--- src/rtl/state_sequencer_pkg.sv ---
// Shared definitions for the instruction step sequencer and its step decoder.
// Holds the step-code width, the idle code, the FSM state type and the named step codes.
package seq_pkg;

  localparam int STATE_W            = 4;
  localparam int NUM_STATES_DEFAULT = 9;
  localparam int SEL_W              = 15;

  // Decoders treat this code as "no step active" and drive an all-zero selector.
  localparam logic [STATE_W-1:0] IDLE_CODE = 4'hF;

  typedef enum logic {
    IDLE = 1'b0,
    RUN  = 1'b1
  } seq_state_e;

  localparam logic [STATE_W-1:0] STEP_FETCH = 4'd0;
  localparam logic [STATE_W-1:0] STEP_1     = 4'd1;
  localparam logic [STATE_W-1:0] STEP_2     = 4'd2;
  localparam logic [STATE_W-1:0] STEP_3     = 4'd3;
  localparam logic [STATE_W-1:0] STEP_4     = 4'd4;
  localparam logic [STATE_W-1:0] STEP_5     = 4'd5;
  localparam logic [STATE_W-1:0] STEP_6     = 4'd6;
  localparam logic [STATE_W-1:0] STEP_7     = 4'd7;
  localparam logic [STATE_W-1:0] STEP_8     = 4'd8;

  // One-hot selector for a step code; IDLE_CODE maps to all zeros.
  function automatic logic [SEL_W-1:0] step_selector(input logic [STATE_W-1:0] code);
    logic [SEL_W-1:0] sel;
    sel = '0;
    for (int unsigned i = 0; i < SEL_W; i++) begin
      if (code == STATE_W'(i)) sel[i] = 1'b1;
    end
    return sel;
  endfunction

endpackage

--- src/rtl/state_sequencer_if.sv ---
// Issue-side bundle of the step sequencer: start/ready handshake, run controls and status.
// The issue logic uses the master modport, the sequencer the slave modport.
interface state_sequencer_if #(
  parameter int STATE_W = seq_pkg::STATE_W,
  parameter int CNT_W   = 16
);

  logic               start;
  logic               ready;
  logic               stall;
  logic               early_end;
  logic               abort;
  logic [STATE_W-1:0] current_state;
  logic               busy;
  logic               done;
  logic [CNT_W-1:0]   instr_count;

  modport master (
    output start, stall, early_end, abort,
    input  ready, current_state, busy, done, instr_count
  );

  modport slave (
    input  start, stall, early_end, abort,
    output ready, current_state, busy, done, instr_count
  );

endinterface

--- src/rtl/state_sequencer.sv ---
// Instruction step sequencer: walks step codes 0..NUM_STATES-1, then parks on IDLE_CODE.
// Define SEQ_BACK2BACK_EN to accept the next start in the final step (no idle gap).
module state_sequencer
  import seq_pkg::*;
#(
  parameter int NUM_STATES = seq_pkg::NUM_STATES_DEFAULT,
  parameter int STATE_W    = seq_pkg::STATE_W,
  parameter int CNT_W      = 16
) (
  input  logic              clk,
  input  logic              rst_n,
  state_sequencer_if.slave  seq
);

  localparam logic [STATE_W-1:0] LAST_STEP = STATE_W'(NUM_STATES - 1);
  localparam logic [STATE_W-1:0] IDLE_STEP = STATE_W'(IDLE_CODE);

  seq_state_e         state_q, state_d;
  logic [STATE_W-1:0] step_q,  step_d;
  logic               done_q,  done_d;
  logic [CNT_W-1:0]   cnt_q,   cnt_d;
  logic               ready;
  logic               end_cond;

  // Priority inside RUN is abort > stall > end > advance.
  always_comb begin
    state_d  = state_q;
    step_d   = step_q;
    done_d   = 1'b0;
    cnt_d    = cnt_q;
    ready    = 1'b0;
    end_cond = seq.early_end || (step_q == LAST_STEP);

    unique case (state_q)
      IDLE: begin
        ready = 1'b1;
        if (seq.start) begin
          state_d = RUN;
          step_d  = '0;
        end
      end

      RUN: begin
        if (seq.abort) begin
          state_d = IDLE;
          step_d  = IDLE_STEP;
        end else if (!seq.stall) begin
          if (end_cond) begin
            done_d = 1'b1;
            cnt_d  = cnt_q + CNT_W'(1);
`ifdef SEQ_BACK2BACK_EN
            ready = 1'b1;
            if (seq.start) begin
              step_d = '0;
            end else begin
              state_d = IDLE;
              step_d  = IDLE_STEP;
            end
`else
            state_d = IDLE;
            step_d  = IDLE_STEP;
`endif
          end else begin
            step_d = step_q + STATE_W'(1);
          end
        end
      end

      default: begin
        state_d = IDLE;
        step_d  = IDLE_STEP;
      end
    endcase
  end

  always_ff @(posedge clk or negedge rst_n) begin
    if (!rst_n) begin
      state_q <= IDLE;
      step_q  <= IDLE_STEP;
      done_q  <= 1'b0;
      cnt_q   <= '0;
    end else begin
      state_q <= state_d;
      step_q  <= step_d;
      done_q  <= done_d;
      cnt_q   <= cnt_d;
    end
  end

  assign seq.ready         = ready;
  assign seq.current_state = step_q;
  assign seq.busy          = (state_q == RUN);
  assign seq.done          = done_q;
  assign seq.instr_count   = cnt_q;

  // Step codes between the last step and the idle code must never reach the decoder.
  a_legal_code: assert property (@(posedge clk) disable iff (!rst_n)
    (step_q == IDLE_STEP) || (step_q <= LAST_STEP));

  a_done_pulse: assert property (@(posedge clk) disable iff (!rst_n)
    done_q |=> !done_q);

  a_idle_code: assert property (@(posedge clk) disable iff (!rst_n)
    (state_q == IDLE) |-> (step_q == IDLE_STEP));

endmodule

--- src/flat_wrapper.sv ---
// flat-port wrapper written by rule: the top's interface ports become plain ports
module state_sequencer_flat import seq_pkg::*;
#(
  parameter int NUM_STATES = seq_pkg::NUM_STATES_DEFAULT,
  parameter int STATE_W    = seq_pkg::STATE_W,
  parameter int CNT_W      = 16
)
  (clk, rst_n, seq_start, seq_stall, seq_early_end, seq_abort, seq_ready, seq_current_state, seq_busy, seq_done, seq_instr_count);
  state_sequencer_if #(.STATE_W(STATE_W), .CNT_W(CNT_W)) seq_i ();
  input  logic clk;
  input  logic rst_n;
  input wire logic [$bits(seq_i.start)-1:0] seq_start;
  input wire logic [$bits(seq_i.stall)-1:0] seq_stall;
  input wire logic [$bits(seq_i.early_end)-1:0] seq_early_end;
  input wire logic [$bits(seq_i.abort)-1:0] seq_abort;
  output wire logic [$bits(seq_i.ready)-1:0] seq_ready;
  output wire logic [$bits(seq_i.current_state)-1:0] seq_current_state;
  output wire logic [$bits(seq_i.busy)-1:0] seq_busy;
  output wire logic [$bits(seq_i.done)-1:0] seq_done;
  output wire logic [$bits(seq_i.instr_count)-1:0] seq_instr_count;
  assign seq_i.start = seq_start;
  assign seq_i.stall = seq_stall;
  assign seq_i.early_end = seq_early_end;
  assign seq_i.abort = seq_abort;
  assign seq_ready = seq_i.ready;
  assign seq_current_state = seq_i.current_state;
  assign seq_busy = seq_i.busy;
  assign seq_done = seq_i.done;
  assign seq_instr_count = seq_i.instr_count;
  state_sequencer #(.NUM_STATES(NUM_STATES), .STATE_W(STATE_W), .CNT_W(CNT_W)) u_core (.clk(clk), .rst_n(rst_n), .seq(seq_i));
endmodule
--- config.mk ---
export PLATFORM = asap7
export DESIGN_NAME = state_sequencer_flat
export DESIGN_NICKNAME = d
export VERILOG_FILES = /design/src/rtl/state_sequencer_pkg.sv /design/src/rtl/state_sequencer_if.sv /design/src/rtl/state_sequencer.sv /design/src/flat_wrapper.sv
export SDC_FILE = /design/constraint.sdc
export NUM_CORES = 1
export LEC_CHECK = 0
export BUFFER_PORTS_ARGS = -buffer_cell BUFx2_ASAP7_75t_R
export CAP_MARGIN = 15
export CORE_MARGIN = 1
export CORE_UTILIZATION = 59
export CORNER = BC
export DETAILED_ROUTE_END_ITERATION = 7
export PLACE_DENSITY_LB_ADDON = 0.2
export SLEW_MARGIN = 20
export SYNTH_ARGS = -nofsm -noshare
export SYNTH_HDL_FRONTEND = slang
export SYNTH_SLANG_ARGS = --single-unit
export TNS_END_PERCENT = 30
--- constraint.sdc ---
# times in ps, capacitances in fF
create_clock -name clk -period 313 [get_ports clk]
set_input_delay 62.6 -clock clk [delete_from_list [all_inputs] [get_ports clk]]
set_output_delay 62.6 -clock clk [all_outputs]
set_load 1 [all_outputs]
==> impl_metrics.env, run 1 <==
export IMPL_dp_slack_ps=85.7
export IMPL_critical_path_top_delay_family="simple AND/OR/NAND/NOR gates"
export IMPL_path_class="register to register"
export IMPL_tightestPinTransition_ps=78.7
export IMPL_clkLatencyLatePin_ps=34
export IMPL_io_pins=29
export IMPL_die_area_um2=56.2
export IMPL_syn_area_um2=17.8
export IMPL_cts_tree="built"
export IMPL_synthDistinctLibCells=29
export IMPL_num_vias=1195
export IMPL_worstPathRequired_ps=338
export IMPL_final_layout_size_suffix_gt1_frac=0.358
export IMPL_postSynthAreaPerCell_um2=0.155
export IMPL_post_drt_wl_per_cell_um=1.40
export IMPL_finalCritPeriodShare=0.663
export IMPL_grtUsageTotal=0.0678
export IMPL_die_h_um=7.50
export IMPL_ant_nets=0
export IMPL_yosysTopAreaCell="DFFASRHQNx1"
export IMPL_clk_pin_slew_ps=26
export IMPL_path_buf_inv=0
export IMPL_design_core_area_um2=29.5
export IMPL_holdCritPathClass="input pin to async pin"
export IMPL_cts_sinks=22
export IMPL_synth_top_area_share=0.468
export IMPL_antenna_cells=0
export IMPL_fin_nets=173
export IMPL_cp_slowest_stage_delay_ps=57
export IMPL_relSlewSlack=0.754
export IMPL_grt_pass1_vias=1189
export IMPL_synth_area_leaders="DFFASRHQNx1 47%, XNOR2x1 8.8%, INVx1 5.9%, OR4x1 5.7%, XNOR2x2 5.4%"
export IMPL_multiInputGateArea_um2=8.12
export IMPL_yosysWarnings=1
export IMPL_maxCapViolCount=0
export IMPL_cts_max_level=1
export IMPL_period_needed_ps=208
export IMPL_fillCellCount=147
export IMPL_portBuffers=28
export IMPL_fp_dieW_um=7.50
export IMPL_rsz0062_at_grt="false"
export IMPL_cts_buffer_depth=2
export IMPL_cp_arrival_ps=232
export IMPL_critPathSlowestCell="DFFASRHQNx1"
export IMPL_post_drt_via_cell_ratio=5.83
export IMPL_gp_congestion=0.482
export IMPL_drc=0
export IMPL_row_count=20
export IMPL_power_density_nw_per_um2=13400
export IMPL_drtIter0Drc=8
export IMPL_syn_to_final_growth_pct=23.1
export IMPL_fin_setup_tns_ps=0
export IMPL_report_final_slew_viol_count=0
export IMPL_seq_area_um2=8.34
export IMPL_dr_pass1_iters=2
export IMPL_cts_setup_buffers=0
export IMPL_setup_slack_ps=105
export IMPL_routed_wl_um=288
export IMPL_grt_ovfl_total=0
export IMPL_ys_seq_area_frac=0.468
export IMPL_vdd_drop_max_uv=5810
export IMPL_ctsResizeCount=0
export IMPL_p_leak_uw=0.0102
export IMPL_crit_path_end_kind="register"
export IMPL_synth_seq_cells=22
export IMPL_status="finished, final reports clean"
export IMPL_clock_skew_ps=2.70
export IMPL_hold_viol=0
export IMPL_dp_hpwl_um=229
export IMPL_synthCells=115
export IMPL_worst_path_max_fanout=12
export IMPL_root_buffer="BUFx2"
export IMPL_setup_viol=0
export IMPL_grt_first_pass_wirelength_um=510
export IMPL_grt_max_degree=23
export IMPL_cts_inserted_buffers=3
export IMPL_crit_path_cell_trace="OR2x6 > OR4x1 > OR3x4 > XNOR2x2"
export IMPL_crit_path_start_kind="register"
export IMPL_start_util=0.605
export IMPL_max_freq_ghz=4.82
export IMPL_cts_hold_buffers=0
-- placed cells by master, fill, tap and decap left out, drive strengths merged, types with 2 or more instances in the layout --
cell type,n
XNOR2,15
DFFASRHQN,22
OAI21,2
AO21,4
OR2,4
BUF,31
OA211,3
OR4,12
OA21,3
TIEHI,22
OR3,6
OR5,4
INV,25
NAND2,2
AND2,3
-- kinds of logic after synthesis --
family                 count (synthesis)  share of synthesized area
flip-flops                            22                      0.468
XOR/XNOR                              15                      0.142
buffers and inverters                 27                     0.0744
other                                  1                    0.00245
AND/OR/NAND/NOR                       33                      0.191
AO/OA/AOI/OAI                         17                      0.123
-- stage by stage --
| stage | cell area (µm²) | power, µW | cells | utilization | hold WS, ps |
|---|---|---|---|---|---|
| floorplan | 18.7 | 218 | 136 | - | 36.8 |
| global placement | 21.7 | 252 | 202 | 0.738 | 41.7 |
| detailed placement | 21.7 | 254 | 202 | 0.738 | 42.1 |
| CTS | 22.0 | 296 | 205 | 0.746 | 35.4 |
| global route | 22.0 | 306 | 205 | 0.746 | 35.1 |
| finish | 22.0 | 295 | 205 | 0.746 | 33.2 |
-- layer usage --
metal	track usage	part of all wire	routed length (µm)
M2	0.142	0.35	101
M3	0.139	0.51	146
M4	0.0254	0.097	28
M5	0.0259	0.038	11
M6	0	0	0
M7	0	0	0
-- Yosys cell counts, drive strengths merged --
library cell / n
XNOR2: 15
TIEHI: 1
NAND2: 2
BUF: 2
AO211: 1
AO32: 1
OAI21: 2
AND2: 3
OR4: 12
OA21: 3
OR5: 4
AND3: 1
AND5: 1
AO21: 4
OA31: 1
AO221: 1
DFFASRHQN: 22
OR2: 4
OA211: 3
OR3: 6
AO31: 1
INV: 25
-- cell type report --
| cell class | instances | area share |
|---|---|---|
| clock buffers | 3 | 0.00996 |
| inverters | 25 | 0.0505 |
| multi-input cells | 65 | 0.370 |
| flip-flops and latches | 22 | 0.380 |
| well taps | 40 | 0.0531 |
| tie cells | 22 | 0.0438 |
| repair buffers | 28 | 0.0930 |
-- final timing paths --
path	startpoint	to	depth (start not counted)	slack (ps)
max	u_core.seq.busy	u_core.seq.instr_count[5]	4	105
min	rst_n	u_core.seq.instr_count[15]	1	33
max reg2reg	u_core.seq.busy	u_core.seq.instr_count[5]	4	105
min reg2reg	u_core.seq.instr_count[15]	u_core.seq.instr_count[15]	2	42
max in group asynchronous	rst_n	u_core.seq.current_state[0]	1	239
min in group clk	seq_start	u_core.seq.busy	2	38
-- flip-flops by register name, summed over array words and instances, names as in the netlist --
| name | flops |
|---|---|
| u_core.seq.done | 1 |
| u_core.seq.current_state | 4 |
| u_core.seq.instr_count | 16 |
| u_core.seq.busy | 1 |
-- power breakdown --
part / switching (µW) / internal (µW) / total, µW / leakage [µW]
sequential: 22.5 / 113 / 135 / 0.00249
combinational: 52.8 / 62.7 / 115 / 0.00756
clock: 30.6 / 13.2 / 43.8 / 0.000130
total: 106 / 189 / 295 / 0.0102
-- worst register-to-register path: cells and delay by family, from the launching register on --
family | cells | stage delay (ps)
simple gates | 3 | 119
flops | 1 | 57
xor+xnor | 1 | 21
Power figures use the tool's default switching activity.
==> run 2, diff against run 1 <==
- ABC_AREA: default -> 1
- CORE_UTILIZATION: 59 -> 50
- clock period: 313 -> 190 ps (I/O delays scaled with it)
==> run 2 against run 1 <==
  * Maximum frequency grew 16%
  * Register-to-register slack lost 94 ps
  * Synthesized cell count grew 23%
  * Core utilization shrank 10 points
  * Combinational power grew to 2.5 times the previous value
  * Highest routed layer unchanged
  * Die area grew 22%
  * Cell count grew 20%
==> impl_metrics.env, run 2 <==
export IMPL_status="finished, final reports clean"
export IMPL_routed_wl_um=328
export IMPL_crit_path_start_kind="register"
export IMPL_io_pins=29
export IMPL_post_drt_via_cell_ratio=5.26
export IMPL_dr_pass1_iters=2
export IMPL_worstPathRequired_ps=214
export IMPL_design_core_area_um2=38.9
export IMPL_cts_tree="built"
export IMPL_drc=0
export IMPL_reg2reg_depth=6
export IMPL_final_layout_size_suffix_gt1_frac=0.310
export IMPL_syn_area_um2=19.8
export IMPL_gp_congestion=0.488
export IMPL_grt_pass1_vias=1338
export IMPL_clk_pin_slew_ps=29
export IMPL_largest_register_ffs=16
export IMPL_rrSetupSlack_ps=11
export IMPL_layoutNonFillerInstCount=246
export IMPL_num_vias=1294
export IMPL_ctsResizeCount=0
export IMPL_cts_setup_buffers=0
export IMPL_maxCapViolCount=0
export IMPL_report_final_slew_viol_count=0
export IMPL_synthCells=142
export IMPL_fin_setup_tns_ps=0
export IMPL_final_common_cell="BUFx2"
export IMPL_fp_dieW_um=8.29
export IMPL_vdd_drop_max_uv=7920
export IMPL_synth_ff_type="DFFASRHQNx1"
export IMPL_cts_inserted_buffers=3
export IMPL_fin_nets=207
export IMPL_clkLatencyLatePin_ps=36
export IMPL_rsz0062_at_grt="false"
export IMPL_period_needed_ps=179
export IMPL_path_class="register to register"
export IMPL_use_m2=0.132
export IMPL_postSynthAreaPerCell_um2=0.139
export IMPL_cts_max_level=1
export IMPL_cts_hold_buffers=0
export IMPL_dp_hpwl_um=273
export IMPL_hold_viol=0
export IMPL_synth_area_leaders="DFFASRHQNx1 42%, NOR2x1 8.4%, XOR2x2 7.3%, INVx1 6.6%, NAND2x1 6.2%"
export IMPL_synthDistinctLibCells=22
export IMPL_dp_cells=242
export IMPL_timing_rr_start="u_core.seq.instr_count[0]"
export IMPL_holdCritPathClass="input pin to async pin"
export IMPL_r2r_end="u_core.seq.instr_count[9]"
export IMPL_grt_max_degree=23
export IMPL_power_density_nw_per_um2=25900
export IMPL_max_freq_ghz=5.60
export IMPL_row_count=23
export IMPL_grt_first_pass_wirelength_um=571
export IMPL_cts_sinks=22
export IMPL_yosysMostFrequentCell="INVx1"
export IMPL_root_buffer="BUFx2"
export IMPL_syn_to_final_growth_pct=25.9
export IMPL_cp_arrival_ps=203
export IMPL_die_h_um=8.29
export IMPL_crit_path_end_kind="register"
export IMPL_yosysWarnings=1
export IMPL_yosysTopAreaCell="DFFASRHQNx1"
export IMPL_setup_viol=0
export IMPL_synth_seq_cells=22
export IMPL_worst_path_max_fanout=5
export IMPL_synth_top_area_share=0.421
export IMPL_ant_nets=0
export IMPL_grtUsageTotal=0.0640
export IMPL_grtUsagem4=0.0220
export IMPL_tightestPinTransition_ps=77.2
export IMPL_antenna_cells=0
export IMPL_die_area_um2=68.8
export IMPL_mostFrequentLayoutCells="31 x BUFx2, 30 x INVx1, 22 x DFFASRHQNx1, 22 x TIEHIx1, 19 x NOR2x1"
export IMPL_portBuffers=28
export IMPL_ys_seq_area_frac=0.421
export IMPL_synth_commonest_cells="30 x INVx1, 22 x DFFASRHQNx1, 19 x NOR2x1, 14 x NAND2x1, 9 x XOR2x2"
export IMPL_start_util=0.509
export IMPL_relSlewSlack=0.759
export IMPL_use_m3=0.134
export IMPL_cts_buffer_depth=2
export IMPL_finalCritPeriodShare=0.940
export IMPL_ys_async_sr_fraction=1.00
export IMPL_drtIter0Drc=9
export IMPL_grt_ovfl_total=0
export IMPL_p_leak_uw=0.0122
export IMPL_grt_busiest_layer="M3"
export IMPL_post_drt_wl_per_cell_um=1.33
export IMPL_post_route_util=0.641
export IMPL_clock_skew_ps=3.69
export IMPL_fillCellCount=202
## run 2: worst max-delay path by stage
stage	slack (ps)	to	startpoint	cells past startpoint
detailed placement	14	u_core.seq.instr_count[9]	u_core.seq.instr_count[0]	6
finish	11	u_core.seq.instr_count[9]	u_core.seq.instr_count[0]	6
global route	6	u_core.seq.instr_count[9]	u_core.seq.instr_count[0]	6
CTS	10	u_core.seq.instr_count[9]	u_core.seq.instr_count[0]	6
global placement	16	u_core.seq.instr_count[9]	u_core.seq.current_state[2]	6
floorplan	11	u_core.seq.instr_count[9]	u_core.seq.instr_count[0]	6
## run 2: layer usage
layer | share of wire | up-vias | wire (µm)
M5 | 0.040 | 0 | 13
M6 | 0 | 0 | 0
M2 | 0.38 | 706 | 123
M3 | 0.51 | 52 | 166
M7 | 0 | - | 0
M1 | - | 520 | -
M4 | 0.073 | 16 | 24
## run 2: final cells by class
cell class,count,area [µm²],share of cell area
inverter,31,1.40,0.0561
tap,46,1.34,0.0538
sequential,22,8.34,0.335
clock buffer,4,0.394,0.0158
tie,22,0.962,0.0386
multi-input combinational,87,9.87,0.396
timing repair buffer,34,2.62,0.105
## run 2: critical path: stages, from the launching register on
cell and delay (ps):
DFFASRHQNx1 53, NOR2x1 16, NAND2x1 20, NOR2x2 21, NAND2x2 17, NOR2x1 15
XOR2x2 26
## run 2: power by group
group | switching, µW | total, µW | internal, µW
Sequential | 44.8 | 256 | 212
Combinational | 150 | 290 | 140
Clock | 53.6 | 98.9 | 45.3
## run 2: cell families after synthesis
family / Yosys count / share of synthesized area
AOI/OAI and AO/OA: 22 / 0.127
xor gates and xnor gates: 10 / 0.0817
buffers and inverters: 32 / 0.0781
and+or+nand+nor: 55 / 0.289
DFF: 22 / 0.421
other: 1 / 0.00221
## run 2: metrics by stage
stage          area (µm²)  setup WS [ps]  hold WS [ps]  power, µW
2_1_floorplan        20.7           11.2          12.2        458
3_3_place_gp         24.5           15.7          42.4        549
3_5_place_dp         24.5           14.0          43.5        554
4_1_cts              24.9           10.3          9.31        652
5_1_grt              24.9           5.62          8.35        669
6_report             24.9           11.5          7.86        646
==> run 3, diff against run 2 <==
- CORE_UTILIZATION: 50 -> 60
- clock period: 190 -> 220 ps (I/O delays scaled with it)
==> run 3 against run 2 <==
  * Total power fell by 18%
  * Clock power is 28% lower
  * Non-clock buffer count down 5
  * Highest routed layer unchanged
  * Design area shrank 3.1%
  * Combinational power is 21% lower
  * Via count shrank 1.5%
==> impl_metrics.env, run 3 (synthesized netlist as in run 2, its figures left out) <==
export IMPL_rrSetupSlack_ps=21
export IMPL_timing_rr_start="u_core.seq.current_state[0]"
export IMPL_fillCellCount=169
export IMPL_cts_hold_buffers=0
export IMPL_rsz0062_at_grt="false"
export IMPL_num_vias=1274
export IMPL_seq_power_share=0.432
export IMPL_grt_pass1_vias=1335
export IMPL_grtUsageTotal=0.0740
export IMPL_power_density_nw_per_um2=21800
export IMPL_hold_viol=0
export IMPL_worst_path_max_fanout=9
export IMPL_path_buf_inv=1
export IMPL_setup_slack_ps=21.0
export IMPL_syn_to_final_growth_pct=22.0
export IMPL_p_leak_uw=0.0117
export IMPL_post_drt_wl_per_cell_um=1.38
export IMPL_sw_frac_of_total=0.409
export IMPL_cts_tree="built"
export IMPL_largest_register_ffs=16
export IMPL_cp_slowest_stage_delay_ps=58
export IMPL_drc=0
export IMPL_dr_pass1_iters=2
export IMPL_worstPathRequired_ps=245
export IMPL_cts_sinks=22
export IMPL_internal_power_uw=312
export IMPL_relSlewSlack=0.771
export IMPL_fin_setup_tns_ps=0
export IMPL_maxCapViolCount=0
export IMPL_status="finished, final reports clean"
export IMPL_reg2reg_depth=6
export IMPL_clkLatencyLatePin_ps=37
export IMPL_ant_nets=0
export IMPL_tightestPinTransition_ps=73.4
export IMPL_vdd_drop_max_uv=13000
export IMPL_fin_nets=202
export IMPL_cts_buffer_depth=2
export IMPL_cts_max_level=1
export IMPL_path_class="register to register"
export IMPL_max_freq_ghz=5.02
export IMPL_clk_pin_slew_ps=31
export IMPL_portBuffers=28
export IMPL_period_needed_ps=199
export IMPL_grt_max_degree=23
export IMPL_antenna_cells=0
export IMPL_pwr_share_clk=0.134
export IMPL_fp_dieW_um=7.74
export IMPL_design_core_area_um2=30.6
export IMPL_routed_wl_um=325
export IMPL_final_layout_size_suffix_gt1_frac=0.292
export IMPL_crit_path_start_kind="register"
export IMPL_cts_setup_buffers=0
export IMPL_setup_viol=0
export IMPL_start_util=0.647
export IMPL_dp_hpwl_um=275
export IMPL_die_area_um2=60.0
export IMPL_critPathSlowestCell="DFFASRHQNx1"
export IMPL_ctsResizeCount=0
export IMPL_holdCritPathClass="input pin to async pin"
export IMPL_crit_path_end_kind="register"
export IMPL_grt_ovfl_total=0
export IMPL_r2r_end="u_core.seq.instr_count[9]"
export IMPL_critical_path_top_delay_family="flip-flops"
export IMPL_grt_first_pass_wirelength_um=572
export IMPL_p_switching_uw=215
export IMPL_dp_cells=231
export IMPL_io_pins=29
export IMPL_layoutNonFillerInstCount=235
export IMPL_cts_inserted_buffers=3
export IMPL_final_common_cell="BUFx2"
export IMPL_combPwrFrac=0.434
export IMPL_row_count=20
export IMPL_clock_skew_ps=4.09
export IMPL_crit_path_cell_trace="NAND2x1 > OAI21x1 > NAND3x1 > BUFx3 > NOR2x1 > XOR2x2"
export IMPL_root_buffer="BUFx2"
export IMPL_report_final_slew_viol_count=0
export IMPL_drtIter0Drc=9
export IMPL_finalCritPeriodShare=0.905
export IMPL_gp_congestion=0.481
export IMPL_cp_arrival_ps=224
export IMPL_post_drt_via_cell_ratio=5.42
export IMPL_die_h_um=7.74
export IMPL_hold_slack_ps=13.5
export IMPL_dp_slack_ps=24.8
export IMPL_mostFrequentLayoutCells="31 x BUFx2, 30 x INVx1, 22 x DFFASRHQNx1, 22 x TIEHIx1, 19 x NOR2x1"
export IMPL_design_power_total_uw=527
[run 3: per-layer routing]
layer	wire, µm	track usage
M2	112	0.152
M3	168	0.157
M7	0	0
M4	33	0.0280
M6	0	0
M5	11	0.0250
[run 3: power by group through the flow]
stage / sequential [µW] / clock [µW] / combinational [µW]
final: 228 / 70.8 / 229
after global routing: 231 / 76.1 / 241
after CTS: 228 / 71.1 / 231
after detailed placement: 232 / 0 / 231
after global placement: 231 / 0 / 226
after floorplan: 228 / 0 / 168
[run 3: how the worst max path moves through the flow]
stage,from,cells past startpoint,slack [ps],end
global placement,u_core.seq.current_state[0],6,30,u_core.seq.instr_count[9]
global route,u_core.seq.current_state[0],6,12,u_core.seq.instr_count[9]
CTS,u_core.seq.current_state[0],6,21,u_core.seq.instr_count[9]
floorplan,u_core.seq.instr_count[0],6,41,u_core.seq.instr_count[9]
detailed placement,u_core.seq.current_state[0],6,25,u_core.seq.instr_count[9]
finish,u_core.seq.current_state[0],6,21,u_core.seq.instr_count[9]
[run 3: worst register-to-register path: cells and delay by family (launching register included)]
family	cells	stage delay, ps
xor gates and xnor gates	1	26
AOI/OAI and AO/OA	1	18
and+or+nand+nor	3	59
DFF	1	58
buffers and inverters	1	27
[run 3: cell type report]
class	instances	area, µm²	area share
tie	22	0.962	0.0398
clock buffer	3	0.219	0.00905
sequential	22	8.34	0.345
clock inverter	1	0.0729	0.00302
timing repair buffer	29	2.13	0.0881
tap	40	1.17	0.0483
inverter	31	1.40	0.0579
multi-input combinational	87	9.87	0.409
[run 3: stage by stage]
| stage | cell area [µm²] | utilization |
|---|---|---|
| floorplan | 20.7 | - |
| global placement | 23.9 | 0.780 |
| detailed placement | 23.9 | 0.780 |
| CTS | 24.2 | 0.789 |
| global route | 24.2 | 0.789 |
| finish | 24.2 | 0.789 |
